==> src/rtl/cmd_ctrl_pkg.sv <==
// ---------------------------------------------------------------------------
// cmd_ctrl_pkg
// Shared definitions for the UART transmit arbiter slice:
//   - state_e               : arbiter FSM state encoding
//   - C_NUM_REQ             : default number of requesters
//   - C_STALL_TIMEOUT       : default mid-packet stall tolerance (cycles)
//   - C_STALL_CNT_W         : stall counter width (covers timeouts up to 65535)
// No ports (package).
// ---------------------------------------------------------------------------
package cmd_ctrl_pkg;

  typedef enum logic [1:0] {
    S_IDLE   = 2'd0,
    S_ACCEPT = 2'd1,
    S_START  = 2'd2,
    S_WAIT   = 2'd3
  } state_e;

  localparam int C_NUM_REQ       = 4;
  localparam int C_STALL_TIMEOUT = 1024;
  localparam int C_STALL_CNT_W   = 16;

endpackage : cmd_ctrl_pkg

==> src/rtl/uart_tx_arbiter_if.sv <==
// ---------------------------------------------------------------------------
// uart_tx_arbiter_if
// Bundles the requester streams and the UART transmitter handshake.
//   i_req_valid/i_req_data/i_req_last : per-requester byte stream (byte k at [8k+7:8k])
//   o_req_ready                       : per-requester byte-accept strobe
//   o_tx_start/o_tx_data/i_tx_done    : UART transmitter handshake
//   o_grant/o_busy/o_timeout          : arbitration status
// Modports: master = requesters + UART (drives the i_* side),
//           slave  = the arbiter (drives the o_* side).
// ---------------------------------------------------------------------------
interface uart_tx_arbiter_if
  import cmd_ctrl_pkg::*;
#(
  parameter int p_num_req = C_NUM_REQ
);

  logic [p_num_req-1:0]   i_req_valid;
  logic [8*p_num_req-1:0] i_req_data;
  logic [p_num_req-1:0]   i_req_last;
  logic [p_num_req-1:0]   o_req_ready;
  logic                   o_tx_start;
  logic [7:0]             o_tx_data;
  logic                   i_tx_done;
  logic [p_num_req-1:0]   o_grant;
  logic                   o_busy;
  logic                   o_timeout;

  modport master (
    output i_req_valid, i_req_data, i_req_last, i_tx_done,
    input  o_req_ready, o_tx_start, o_tx_data, o_grant, o_busy, o_timeout
  );

  modport slave (
    input  i_req_valid, i_req_data, i_req_last, i_tx_done,
    output o_req_ready, o_tx_start, o_tx_data, o_grant, o_busy, o_timeout
  );

endinterface : uart_tx_arbiter_if

==> src/rtl/rr_arbiter.sv <==
// ---------------------------------------------------------------------------
// rr_arbiter
// Purely combinational round-robin picker. Searches the request vector
// starting at (last_idx + 1) mod p_num_req and returns the first hit one-hot.
//   req      : request vector
//   last_idx : index of the previous owner (lowest priority this round)
//   grant    : one-hot winner, all-zero when no request is pending
// ---------------------------------------------------------------------------
module rr_arbiter
  import cmd_ctrl_pkg::*;
#(
  parameter int p_num_req = C_NUM_REQ
) (
  input  logic [p_num_req-1:0]         req,
  input  logic [$clog2(p_num_req)-1:0] last_idx,
  output logic [p_num_req-1:0]         grant
);

  localparam int IW = $clog2(p_num_req);

  // Rotation amount is last_idx+1, which can equal p_num_req, so one extra bit.
  logic [IW:0]          shift_s;
  logic [p_num_req-1:0] rot_s;
  logic [p_num_req-1:0] iso_s;

  // Rotate so the highest-priority requester sits at bit 0, isolate the
  // lowest set bit, then rotate the one-hot result back into place.
  always_comb begin
    shift_s = {1'b0, last_idx} + {{IW{1'b0}}, 1'b1};
    rot_s   = p_num_req'({req, req} >> shift_s);
    iso_s   = rot_s & (~rot_s + {{(p_num_req-1){1'b0}}, 1'b1});
    grant   = p_num_req'(({iso_s, iso_s} << shift_s) >> p_num_req);
  end

endmodule : rr_arbiter

==> src/rtl/uart_tx_arbiter.sv <==
// ---------------------------------------------------------------------------
// uart_tx_arbiter
// Shares one UART transmitter between p_num_req byte-stream requesters.
// A requester owns the transmitter for a whole packet (until its last byte
// has been shifted out). An owner that stops supplying bytes mid-packet for
// p_stall_timeout cycles loses the grant and drops to lowest priority.
// Ports:
//   i_clk : clock, rising edge
//   i_rst : synchronous active-high reset
//   bus   : uart_tx_arbiter_if.slave (requester streams, UART handshake, status)
// ---------------------------------------------------------------------------
module uart_tx_arbiter
  import cmd_ctrl_pkg::*;
#(
  parameter int p_num_req       = C_NUM_REQ,
  parameter int p_stall_timeout = C_STALL_TIMEOUT
) (
  input  logic               i_clk,
  input  logic               i_rst,
  uart_tx_arbiter_if.slave   bus
);

  localparam int IW = $clog2(p_num_req);
  localparam int CW = C_STALL_CNT_W;
  localparam logic [CW-1:0] STALL_LAST_C = CW'(p_stall_timeout - 1);
  localparam logic [IW-1:0] LAST_RST_C   = IW'(p_num_req - 1);

  state_e               state_r;
  logic [p_num_req-1:0] grant_r;
  logic [IW-1:0]        owner_idx_r;
  logic [IW-1:0]        last_owner_r;
  logic [7:0]           data_r;
  logic                 last_r;
  logic [CW-1:0]        stall_cnt_r;
  logic                 timeout_r;

  logic [p_num_req-1:0] arb_grant_s;
  logic [IW-1:0]        arb_idx_s;
  logic                 owner_valid_s;
  logic                 owner_last_s;
  logic [7:0]           owner_data_s;

  rr_arbiter #(
    .p_num_req (p_num_req)
  ) u_rr_arbiter (
    .req      (bus.i_req_valid),
    .last_idx (last_owner_r),
    .grant    (arb_grant_s)
  );

  // Encode the arbiter's one-hot winner as an index (OR works since one-hot).
  always_comb begin
    arb_idx_s = '0;
    for (int k = 0; k < p_num_req; k++) begin
      arb_idx_s = arb_idx_s | (arb_grant_s[k] ? IW'(k) : '0);
    end
  end

  // Select the current owner's valid, last flag and byte through the grant mask.
  always_comb begin
    owner_valid_s = |(bus.i_req_valid & grant_r);
    owner_last_s  = |(bus.i_req_last & grant_r);
    owner_data_s  = 8'h00;
    for (int k = 0; k < p_num_req; k++) begin
      owner_data_s = owner_data_s | (bus.i_req_data[8*k +: 8] & {8{grant_r[k]}});
    end
  end

  // Arbiter FSM with byte register, stall counter and round-robin history.
  always_ff @(posedge i_clk) begin
    if (i_rst) begin
      state_r      <= S_IDLE;
      grant_r      <= '0;
      owner_idx_r  <= '0;
      last_owner_r <= LAST_RST_C;
      data_r       <= 8'h00;
      last_r       <= 1'b0;
      stall_cnt_r  <= '0;
      timeout_r    <= 1'b0;
    end else begin
      timeout_r <= 1'b0;
      case (state_r)
        S_IDLE: begin
          if (|bus.i_req_valid) begin
            grant_r     <= arb_grant_s;
            owner_idx_r <= arb_idx_s;
            stall_cnt_r <= '0;
            state_r     <= S_ACCEPT;
          end else begin
            grant_r <= '0;
          end
        end
        S_ACCEPT: begin
          if (owner_valid_s) begin
            data_r      <= owner_data_s;
            last_r      <= owner_last_s;
            stall_cnt_r <= '0;
            state_r     <= S_START;
          end else if (stall_cnt_r == STALL_LAST_C) begin
            // This stalled cycle brings the count to p_stall_timeout.
            timeout_r    <= 1'b1;
            grant_r      <= '0;
            last_owner_r <= owner_idx_r;
            stall_cnt_r  <= '0;
            state_r      <= S_IDLE;
          end else begin
            stall_cnt_r <= stall_cnt_r + {{(CW-1){1'b0}}, 1'b1};
          end
        end
        S_START: begin
          state_r <= S_WAIT;
        end
        S_WAIT: begin
          if (bus.i_tx_done) begin
            if (last_r) begin
              grant_r      <= '0;
              last_owner_r <= owner_idx_r;
              state_r      <= S_IDLE;
            end else begin
              state_r <= S_ACCEPT;
            end
          end else begin
            state_r <= S_WAIT;
          end
        end
        default: begin
          grant_r     <= '0;
          stall_cnt_r <= '0;
          state_r     <= S_IDLE;
        end
      endcase
    end
  end

  // Outputs are direct decodes of registered state, so they carry no input paths.
  assign bus.o_req_ready = (state_r == S_ACCEPT) ? grant_r : '0;
  assign bus.o_tx_start  = (state_r == S_START);
  assign bus.o_tx_data   = data_r;
  assign bus.o_grant     = grant_r;
  assign bus.o_busy      = (state_r != S_IDLE);
  assign bus.o_timeout   = timeout_r;

endmodule : uart_tx_arbiter

==> src/flat_wrapper.sv <==
// flat-port wrapper written by rule: the top's interface ports become plain ports
module uart_tx_arbiter_flat import cmd_ctrl_pkg::*;
#(
  parameter int p_num_req       = C_NUM_REQ,
  parameter int p_stall_timeout = C_STALL_TIMEOUT
)
  (i_clk, i_rst, bus_i_req_valid, bus_i_req_data, bus_i_req_last, bus_i_tx_done, bus_o_req_ready, bus_o_tx_start, bus_o_tx_data, bus_o_grant, bus_o_busy, bus_o_timeout);
  uart_tx_arbiter_if #(.p_num_req(p_num_req)) bus_i ();
  input  logic i_clk;
  input  logic i_rst;
  input wire logic [$bits(bus_i.i_req_valid)-1:0] bus_i_req_valid;
  input wire logic [$bits(bus_i.i_req_data)-1:0] bus_i_req_data;
  input wire logic [$bits(bus_i.i_req_last)-1:0] bus_i_req_last;
  input wire logic [$bits(bus_i.i_tx_done)-1:0] bus_i_tx_done;
  output wire logic [$bits(bus_i.o_req_ready)-1:0] bus_o_req_ready;
  output wire logic [$bits(bus_i.o_tx_start)-1:0] bus_o_tx_start;
  output wire logic [$bits(bus_i.o_tx_data)-1:0] bus_o_tx_data;
  output wire logic [$bits(bus_i.o_grant)-1:0] bus_o_grant;
  output wire logic [$bits(bus_i.o_busy)-1:0] bus_o_busy;
  output wire logic [$bits(bus_i.o_timeout)-1:0] bus_o_timeout;
  assign bus_i.i_req_valid = bus_i_req_valid;
  assign bus_i.i_req_data = bus_i_req_data;
  assign bus_i.i_req_last = bus_i_req_last;
  assign bus_i.i_tx_done = bus_i_tx_done;
  assign bus_o_req_ready = bus_i.o_req_ready;
  assign bus_o_tx_start = bus_i.o_tx_start;
  assign bus_o_tx_data = bus_i.o_tx_data;
  assign bus_o_grant = bus_i.o_grant;
  assign bus_o_busy = bus_i.o_busy;
  assign bus_o_timeout = bus_i.o_timeout;
  uart_tx_arbiter #(.p_num_req(p_num_req), .p_stall_timeout(p_stall_timeout)) u_core (.i_clk(i_clk), .i_rst(i_rst), .bus(bus_i));
endmodule
==> config.mk <==
export PLATFORM = ihp-sg13g2
export DESIGN_NAME = uart_tx_arbiter_flat
export DESIGN_NICKNAME = d
export VERILOG_FILES = /design/src/rtl/cmd_ctrl_pkg.sv /design/src/rtl/uart_tx_arbiter_if.sv /design/src/rtl/rr_arbiter.sv /design/src/rtl/uart_tx_arbiter.sv /design/src/flat_wrapper.sv
export SDC_FILE = /design/constraint.sdc
export NUM_CORES = 1
export LEC_CHECK = 0
export BUFFER_PORTS_ARGS = -buffer_cell sg13g2_buf_1
export CAP_MARGIN = 30
export CORE_MARGIN = 22
export CORE_UTILIZATION = 49
export DETAILED_ROUTE_END_ITERATION = 8
export PLACE_DENSITY = 0.79
export SYNTH_ARGS = -nofsm -noshare
export SYNTH_HDL_FRONTEND = slang
export SYNTH_SLANG_ARGS = --single-unit
==> constraint.sdc <==
create_clock -name i_clk -period 1.2 [get_ports i_clk]
set_clock_uncertainty 0.2 [all_clocks]
set_input_delay 0.06 -clock i_clk [delete_from_list [all_inputs] [get_ports i_clk]]
set_output_delay 0.06 -clock i_clk [all_outputs]
set_load 0.02 [all_outputs]
==> impl_metrics.csv, run 1 <==
group,metric,value,unit
yosys,ys_ff_latch,36,
clock_tree,clock_sinks,36,
worst_setup_path,worstPathRequired,1.11,ns
routing,ant_nets,0,
worst_setup_path,path_depth,7,
power,power,3.02,mW
finish,final_util,81.4,%
die,core_area,7720,µm²
yosys,synth_top_area_cell,"dfrbpq_1",
clock_tree,cts_tree,"done",
worst_setup_path,worst-path-max-fanout,5,
worst_hold_path,min-delay-start,"bus_i_req_valid[0]",
sta,drv_fanout,0,
clock_tree,insertion_delay,0.23,ns
clock_tree,path_clk_slew,0.05,ns
yosys,ys_seq_area_share,45.2,%
yosys,ys_types,31,
placement,gp_congestion,0.595,
outcome,violations,"setup timing",
worst_setup_path,end_kind,"register",
sta,maxSlewHeadroom,89.8,%
finish,area_delta_synth_final,61.0,%
outcome,outcome,"complete, but fails checks",
die,fp.dieW,133,µm
routing,drtPass1Iterations,4,
die,dieArea,17700,µm²
yosys,syn-instance-count,265,
worst_setup_path,slowest_stage,"dfrbpq_2",
routing,vias,3027,
power,power.density,481,nW/µm²
worst_setup_path,critPathBufInv,2,
grt,antenna_found_initial,0,
worst_setup_path,worstReg2RegEnd,"u_core.bus.o_grant[2]",
grt,grt_pass1_wl,18.6,mm
yosys,synth_flop_cell,"dfrbpq_1",
die,die_y,133,µm
finish,drive_above_1_share,13.1,%
routing,vias_per_cell,6.19,
worst_setup_path,crit_path_max_incr_delay,0.19,ns
worst_hold_path,min_to,"u_core.bus.o_grant[0]",
grt,grt_overflow,0,
clock_tree,h-tree-depth,3,
placement,dp.cells,414,
placement,place_ws,-0.121,ns
flow_run,drv_cap,0,
worst_setup_path,r2r-start,"u_core.stall_cnt_r[2]",
finish,layout.nets,530,
sta,tightest_slew,0.255,ns
grt,grt_pass1_vias,2756,
sta,fmax,0.728,GHz
worst_setup_path,crit_chain,"nand4_1 > buf_2 > nor3_2 > a21oi_2 > buf_8 > o21ai_1 > a21oi_1",
routing,drtIter0Drc,315,
worst_setup_path,cp_top_family,"compound AO/OA/AOI/OAI gates",
placement,io_buffers,61,
clock_tree,numCtsBuffers,9,
worst_setup_path,ff2ff_path_depth,7,
die,fp-row-count,23,
routing,wirelength,13.6,mm
sta,period_minus_slack,1.37,ns
yosys,avgSynthCellArea,14.7,µm²
finish,instances_no_fill,489,
worst_setup_path,cp-start-kind,"register",
sta,drv_slew,0,
sta,setup_ws,-0.174,ns
yosys,synth.top_cell.area_share,45.2,%
finish,diodes,0,
worst_setup_path,crit_type,"register to register",
finish,num-fill-cells,288,
grt,grt_start_max_net_pins,9,
worst_hold_path,holdPathStages,6,
worst_setup_path,arrival,1.28,ns
yosys,syn-cell-area,3900,µm²
power,p_leak,144,nW
routing,drc,0,
die,nWellTaps,0,
routing,routedWlPerCell,27.9,µm
sta,setup_viol,34,
sta,hold_violations,0,
sta,rsz0062_at_grt,"true",
sta,timing.final.crit_share,115,%
die,initial_core_util,50.5,%
die,pin_count,62,
grt,grtUsageTotal,9.46,%
yosys,ys_top_cells_by_area,"dfrbpq_1 (45%), a22oi_1 (6.7%), o21ai_1 (6.5%)",
clock_tree,cts_max_path_buffers,2,
clock_tree,cts_root_buf,"buf_4",
worst_hold_path,hp-class,"input port to register",
worst_setup_path,rrSetupSlack,-0.17,ns
placement,dp_hpwl,7.51,mm
power,ir_worst_vdd,0.00534,V
yosys,ys_warn_count,1,
placed cells by master, fill, tap and decap left out, types with 2 or more instances in the layout:
master	synthesis	layout
a21o_1	4	4
a21oi_1	19	15
a21oi_2	2	6
a22oi_1	24	24
and2_1	9	8
and4_1	2	2
buf_1	11	125
buf_16	0	2
buf_2	4	14
buf_4	0	10
buf_8	0	8
dfrbpq_1	36	31
dfrbpq_2	0	5
dlygate4sd3_1	0	41
inv_1	9	12
mux2_1	2	2
nand2_1	20	20
nand2b_1	3	3
nand3_1	27	27
nand4_1	7	7
nor2_1	32	20
nor2_2	0	12
nor2b_1	4	3
nor4_2	1	2
o21ai_1	28	28
or3_1	2	2
tiehi	1	36
xor2_1	8	8
metal layers:
layer | global-route usage (%) | vias to the layer above | wire (µm)
Metal1 | - | 1391 | -
Metal3 | 14.4 | 251 | 5630
Metal2 | 23.6 | 1379 | 6170
Metal5 | 0.0203 | - | 76
Metal4 | 1.11 | 6 | 1750
state kept, by name, indices dropped and copies added (netlist names):
signal / count
u_core.last_owner_r: 2
u_core.state_r: 2
u_core.owner_idx_r: 2
u_core.bus.o_grant: 4
u_core.last_r: 1
u_core.bus.o_tx_data: 8
u_core.stall_cnt_r: 16
u_core.bus.o_timeout: 1
how the worst max path moves through the flow:
stage	to	from	slack [ns]
after detailed placement	u_core.stall_cnt_r[9]	u_core.stall_cnt_r[5]	-0.12
after floorplan	u_core.stall_cnt_r[15]	u_core.stall_cnt_r[2]	-0.05
after global placement	u_core.bus.o_grant[0]	u_core.stall_cnt_r[5]	-0.09
after global routing	u_core.bus.o_grant[2]	u_core.stall_cnt_r[3]	-0.24
after CTS	u_core.state_r[0]	u_core.stall_cnt_r[4]	-0.12
final	u_core.bus.o_grant[2]	u_core.stall_cnt_r[2]	-0.17
worst min-delay path: cells and delay by family:
kind,cells,cell delay (ns)
compound gates,1,0.06
simple gates,3,0.16
buf+inv,2,0.17
through the flow:
step | cell area [µm²] | TNS [ns] | hold WS (ns)
floorplan | 4180 | -0.212 | -0.0873
global placement | 5070 | -1.14 | 0.0707
detailed placement | 5070 | -2.01 | 0.0751
CTS | 6010 | -1.49 | 0.0249
global route | 6280 | -6.16 | 0.0516
finish | 6280 | -3.67 | 0.0604
synth_stat cells (2+ instances only):
cell,count
nor2b_1,4
buf_1,11
mux2_1,2
nor4_1,2
dfrbpq_1,36
nand3_1,27
a21o_1,4
a21oi_2,2
a22oi_1,24
inv_1,9
o21ai_1,28
buf_2,4
nand4_1,7
and2_1,9
nand2_1,20
or3_1,2
nor2_1,32
nand2b_1,3
and4_1,2
a21oi_1,19
xor2_1,8
report_power, final:
part / switching [mW] / internal [mW] / total [mW]
logic: 0.374 / 0.326 / 0.701
clock network: 0.297 / 0.285 / 0.582
registers: 0.0350 / 1.70 / 1.74
repair_timing:
action                                 in CTS  in global routing
hold buffers                               41                  0
setup endpoints to repair                  39                 38
endpoints found under the hold margin      20                  0
pin swaps                                  14                 20
gates resized for setup                     8                 33
setup buffers                              11                 10
cells by family after synthesis:
| logic type | Yosys count | share of synthesized area (%) |
|---|---|---|
| and+or+nand+nor | 115 | 26.1 |
| AOI/OAI and AO/OA | 78 | 20.0 |
| DFF | 36 | 45.2 |
| buffers and inverters | 24 | 4.23 |
| xor gates and xnor gates | 9 | 3.35 |
| muxes | 2 | 0.930 |
| other | 1 | 0.186 |
layout make-up:
| class | count | area (µm²) | area share [%] |
|---|---|---|---|
| repair buffers | 191 | 2000 | 31.8 |
| clock inverters | 4 | 21.8 | 0.347 |
| tie cells | 36 | 261 | 4.16 |
| inverters | 9 | 50.8 | 0.809 |
| multi-input cells | 204 | 2050 | 32.6 |
| clock buffers | 9 | 131 | 2.08 |
| flip-flops and latches | 36 | 1770 | 28.2 |
Note: power is estimated with default switching activity, not from simulation.
==> run 2: changes to the inputs <==
CORE_UTILIZATION = 30   (was 49)
PLACE_DENSITY = 0.53   (was 0.79)
TNS_END_PERCENT = 5   (was not set)
==> run 2 against run 1 <==
The flow still finishes with violations (setup timing); critical endpoint unchanged; largest power group unchanged; final area shrank 4.0%; via count decreased by 13%; flip-flop and latch count unchanged; critical path type unchanged.
==> impl_metrics.csv, run 2 (same netlist as run 1, synthesis figures left out) <==
group,metric,value,unit
power,p_leak,441,nW
sta,fmax,0.740,GHz
grt,antenna_found_initial,0,
routing,drtPass1Iterations,4,
die,fp.dieW,158,µm
clock_tree,clock_sinks,36,
die,nWellTaps,0,
sta,setup_viol,15,
grt,grt_start_max_net_pins,9,
power,power.density,485,nW/µm²
die,die_y,158,µm
placement,io_buffers,61,
finish,largest_reg_flops,16,
clock_tree,numCtsBuffers,9,
clock_tree,cts_tree,"done",
placement,dp.cells,417,
routing,wirelength,11.4,mm
placement,place_area,5100,µm²
placement,place_ws,-0.0863,ns
placement,dp_hpwl,7.60,mm
sta,maxSlewHeadroom,91.5,%
worst_setup_path,crit_type,"register to register",
flow_run,drv_cap,0,
routing,routedWlPerCell,24.1,µm
grt,grtUsageTotal,6.33,%
die,fp-row-count,29,
sta,hold_ws,0.00314,ns
finish,area_delta_synth_final,54.6,%
finish,design_area,6030,µm²
routing,drtIter0Drc,201,
worst_setup_path,arrival,1.27,ns
finish,diodes,0,
finish,final_util,48.3,%
grt,grt_pass1_wl,17.4,mm
finish,mostFrequentLayoutCell,"buf_1",
routing,vias,2632,
sta,tightest_slew,0.213,ns
die,initial_core_util,31.3,%
worst_setup_path,worst-path-max-fanout,6,
routing,ant_nets,0,
power,power,2.92,mW
clock_tree,path_clk_slew,0.05,ns
sta,hold_violations,0,
sta,drv_slew,0,
sta,setup_ws,-0.151,ns
worst_setup_path,cp-start-kind,"register",
finish,layout_common_cells,"buf_1 (115), dlygate4sd3_1 (40), tiehi (36)",
worst_hold_path,hp-class,"input port to register",
power,ir_worst_vdd,0.00414,V
worst_setup_path,end_kind,"register",
clock_tree,cts_max_path_buffers,2,
die,core_area,12500,µm²
sta,drv_fanout,0,
sta,setup_tns,-1.43,ns
grt,grt_overflow,0,
grt,grt_pass1_vias,2693,
finish,layout.nets,513,
sta,timing.final.crit_share,113,%
sta,rsz0062_at_grt,"true",
clock_tree,cts_root_buf,"buf_4",
finish,drive_above_1_share,10.8,%
die,pin_count,62,
outcome,outcome,"complete, but fails checks",
finish,instances_no_fill,472,
outcome,violations,"setup timing",
worst_setup_path,worstPathRequired,1.12,ns
sta,period_minus_slack,1.35,ns
die,dieArea,25000,µm²
clock_tree,h-tree-depth,3,
routing,drc,0,
finish,largest_register,"u_core.stall_cnt_r",
clock_tree,insertion_delay,0.23,ns
routing,vias_per_cell,5.58,
placement,gp_congestion,0.521,
run 2: path summary, 6_finish.rpt:
path	from	to	slack, ns	depth (start not counted)
worst max-delay path	u_core.stall_cnt_r[4]	u_core.bus.o_grant[2]	-0.15	6
worst min-delay path	i_rst	u_core.bus.o_tx_data[7]	0.003	3
worst max register to register	u_core.stall_cnt_r[4]	u_core.bus.o_grant[2]	-0.15	6
worst min register to register	u_core.owner_idx_r[0]	u_core.last_owner_r[0]	0.12	2
run 2: what timing repair did:
item / CTS / global route
hold buffers: 40 / 0
resized for setup: 10 / 15
hold endpoints to repair: 14 / 0
setup buffers: 0 / 2
pin swaps: 15 / 11
setup endpoints to repair: 36 / 39
run 2: power breakdown:
| group | total (mW) | internal, mW | switching [mW] |
|---|---|---|---|
| logic | 0.598 | 0.280 | 0.318 |
| registers | 1.74 | 1.71 | 0.0325 |
| clock network | 0.588 | 0.285 | 0.303 |
run 2: cell type report:
class	count	area (µm²)
Timing Repair Buffer	174	1770
Clock inverter	4	21.8
Multi-Input combinational cell	204	2020
Clock buffer	9	131
Sequential cell	36	1770
Inverter	9	50.8
Tie cell	36	261
Fill cell	733	6440
run 2: critical path, stage by stage (launching register included):
cell      delay (ns)
dfrbpq_1        0.19
nand4_1         0.13
buf_4           0.11
nor3_2          0.18
a21oi_2         0.18
o21ai_1         0.16
a21oi_2         0.08
run 2: per-layer routing:
metal	up-vias	wire (µm)	global-route usage (%)
Metal1	1359	-	-
Metal2	1179	5320	14.9
Metal3	94	5430	10.4
Metal4	0	625	0.524
Metal5	-	0	0
==> run 3: changes to the inputs <==
CTS_CLUSTER_DIAMETER = 200   (was not set)
SETUP_SLACK_MARGIN = 0.05   (was not set)
==> run 3 against run 2 <==
The run still ends with setup timing unresolved; flip-flop and latch count unchanged; global-route usage is 0.061 points higher; worst setup slack better by 0.0097 ns; clock-buffer cell count unchanged; sequential power hardly changed; critical path type unchanged; critical path depth did not move; power is 0.35% higher; die area unchanged; maximum frequency up 0.72%; combinational power rose by 3%; via count rose by 1.7%.
==> impl_metrics.csv, run 3 (same netlist as run 1, synthesis figures left out) <==
group,metric,value,unit
clock_tree,cts_max_path_buffers,2,
sta,rsz0062_at_grt,"true",
worst_setup_path,worst-path-max-fanout,6,
finish,layout_common_cells,"buf_1 (113), dlygate4sd3_1 (40), tiehi (36)",
die,nWellTaps,0,
die,die_y,158,µm
clock_tree,cts_root_buf,"buf_4",
worst_setup_path,cp-start-kind,"register",
clock_tree,cts_tree,"done",
grt,grtUsageTotal,6.39,%
die,initial_core_util,31.3,%
finish,seqCellArea,1770,µm²
finish,diodes,0,
placement,place_area,5100,µm²
sta,fmax,0.746,GHz
flow_run,drv_cap,0,
routing,drtPass1Iterations,4,
sta,setup_tns,-1.32,ns
finish,drive_above_1_share,12.9,%
power,power,2.93,mW
sta,setup_ws,-0.141,ns
finish,design_area,6110,µm²
power,ir_worst_vdd,0.00346,V
placement,dp_hpwl,7.60,mm
finish,area_delta_synth_final,56.6,%
finish,mostFrequentLayoutCell,"buf_1",
sta,hold_violations,0,
worst_setup_path,end_kind,"register",
die,fp.dieW,158,µm
routing,ant_nets,0,
die,pin_count,62,
die,core_area,12500,µm²
placement,io_buffers,61,
finish,layout.nets,513,
routing,vias,2677,
worst_hold_path,hp-class,"input port to register",
sta,period_minus_slack,1.34,ns
grt,grt_pass1_vias,2668,
clock_tree,insertion_delay,0.23,ns
grt,grt_start_max_net_pins,9,
outcome,outcome,"complete, but fails checks",
clock_tree,clock_sinks,36,
outcome,violations,"setup timing",
finish,multi_input_area,2050,µm²
die,fp-row-count,29,
sta,timing.final.crit_share,112,%
sta,drv_fanout,0,
sta,setup_viol,15,
worst_setup_path,worstPathRequired,1.11,ns
die,dieArea,25000,µm²
power,p_leak,437,nW
worst_setup_path,arrival,1.25,ns
routing,drc,0,
finish,largest_register,"u_core.stall_cnt_r",
sta,maxSlewHeadroom,91.5,%
clock_tree,path_clk_slew,0.05,ns
clock_tree,numCtsBuffers,9,
sta,drv_slew,0,
grt,antenna_found_initial,0,
grt,grt_overflow,0,
power,power.density,480,nW/µm²
finish,largest_reg_flops,16,
routing,wirelength,11.4,mm
routing,routedWlPerCell,24.2,µm
sta,tightest_slew,0.213,ns
worst_setup_path,crit_type,"register to register",
finish,num-fill-cells,731,
grt,grt_pass1_wl,17.4,mm
routing,drtIter0Drc,197,
clock_tree,h-tree-depth,3,
placement,gp_congestion,0.521,
routing,vias_per_cell,5.67,
-- run 3: worst paths after layout --
kind	startpoint	slack, ns	to	cells after the start
worst max-delay path	u_core.stall_cnt_r[4]	-0.14	u_core.bus.o_grant[2]	6
worst min-delay path	i_rst	0.007	u_core.bus.o_tx_data[7]	3
worst max register to register	u_core.stall_cnt_r[4]	-0.14	u_core.bus.o_grant[2]	6
worst min register to register	u_core.owner_idx_r[0]	0.12	u_core.last_owner_r[0]	2
-- run 3: timing repair --
| item | 4_1_cts | 5_1_grt |
|---|---|---|
| setup buffers | 0 | 2 |
| setup endpoints to repair | 39 | 41 |
| pin swaps | 26 | 11 |
| hold endpoints to repair | 13 | 0 |
| resized for setup | 26 | 13 |
| hold buffers | 40 | 0 |
-- run 3: stage by stage --
stage                     setup slack, ns  util (%)  cells  hold WS [ns]
after floorplan                   -0.0486         -    300       -0.0873
after global placement            -0.0811      40.9    417        0.0856
after detailed placement          -0.0863      40.9    417        0.0955
after CTS                         -0.0987      48.4    470        0.0170
after global routing               -0.221      49.0    472        0.0216
final                              -0.141      49.0    472       0.00729
-- run 3: cell type report --
cell class,count,area share [%]
Multi-Input combinational cell,204,33.6
Timing Repair Buffer,174,29.8
Sequential cell,36,29.0
Tie cell,36,4.28
Clock buffer,9,2.14
Inverter,9,0.832
Clock inverter,4,0.357
-- run 3: where the power goes --
group          switching (mW)  internal, mW
Clock                   0.293         0.285
Combinational           0.325         0.293
Sequential             0.0324          1.71
-- run 3: layer usage --
| metal | routed length (µm) | global-route usage [%] | up-vias |
|---|---|---|---|
| Metal1 | - | - | 1362 |
| Metal2 | 5220 | 14.9 | 1203 |
| Metal3 | 5470 | 10.5 | 108 |
| Metal4 | 699 | 0.749 | 4 |
| Metal5 | 11 | 0 | - |
-- run 3: critical path: stages (launching register included) --
cell and delay (ns):
dfrbpq_1 0.19, nand4_1 0.12, buf_4 0.11, nor3_2 0.19, a21oi_2 0.19, o21ai_1 0.16, a21oi_2 0.08
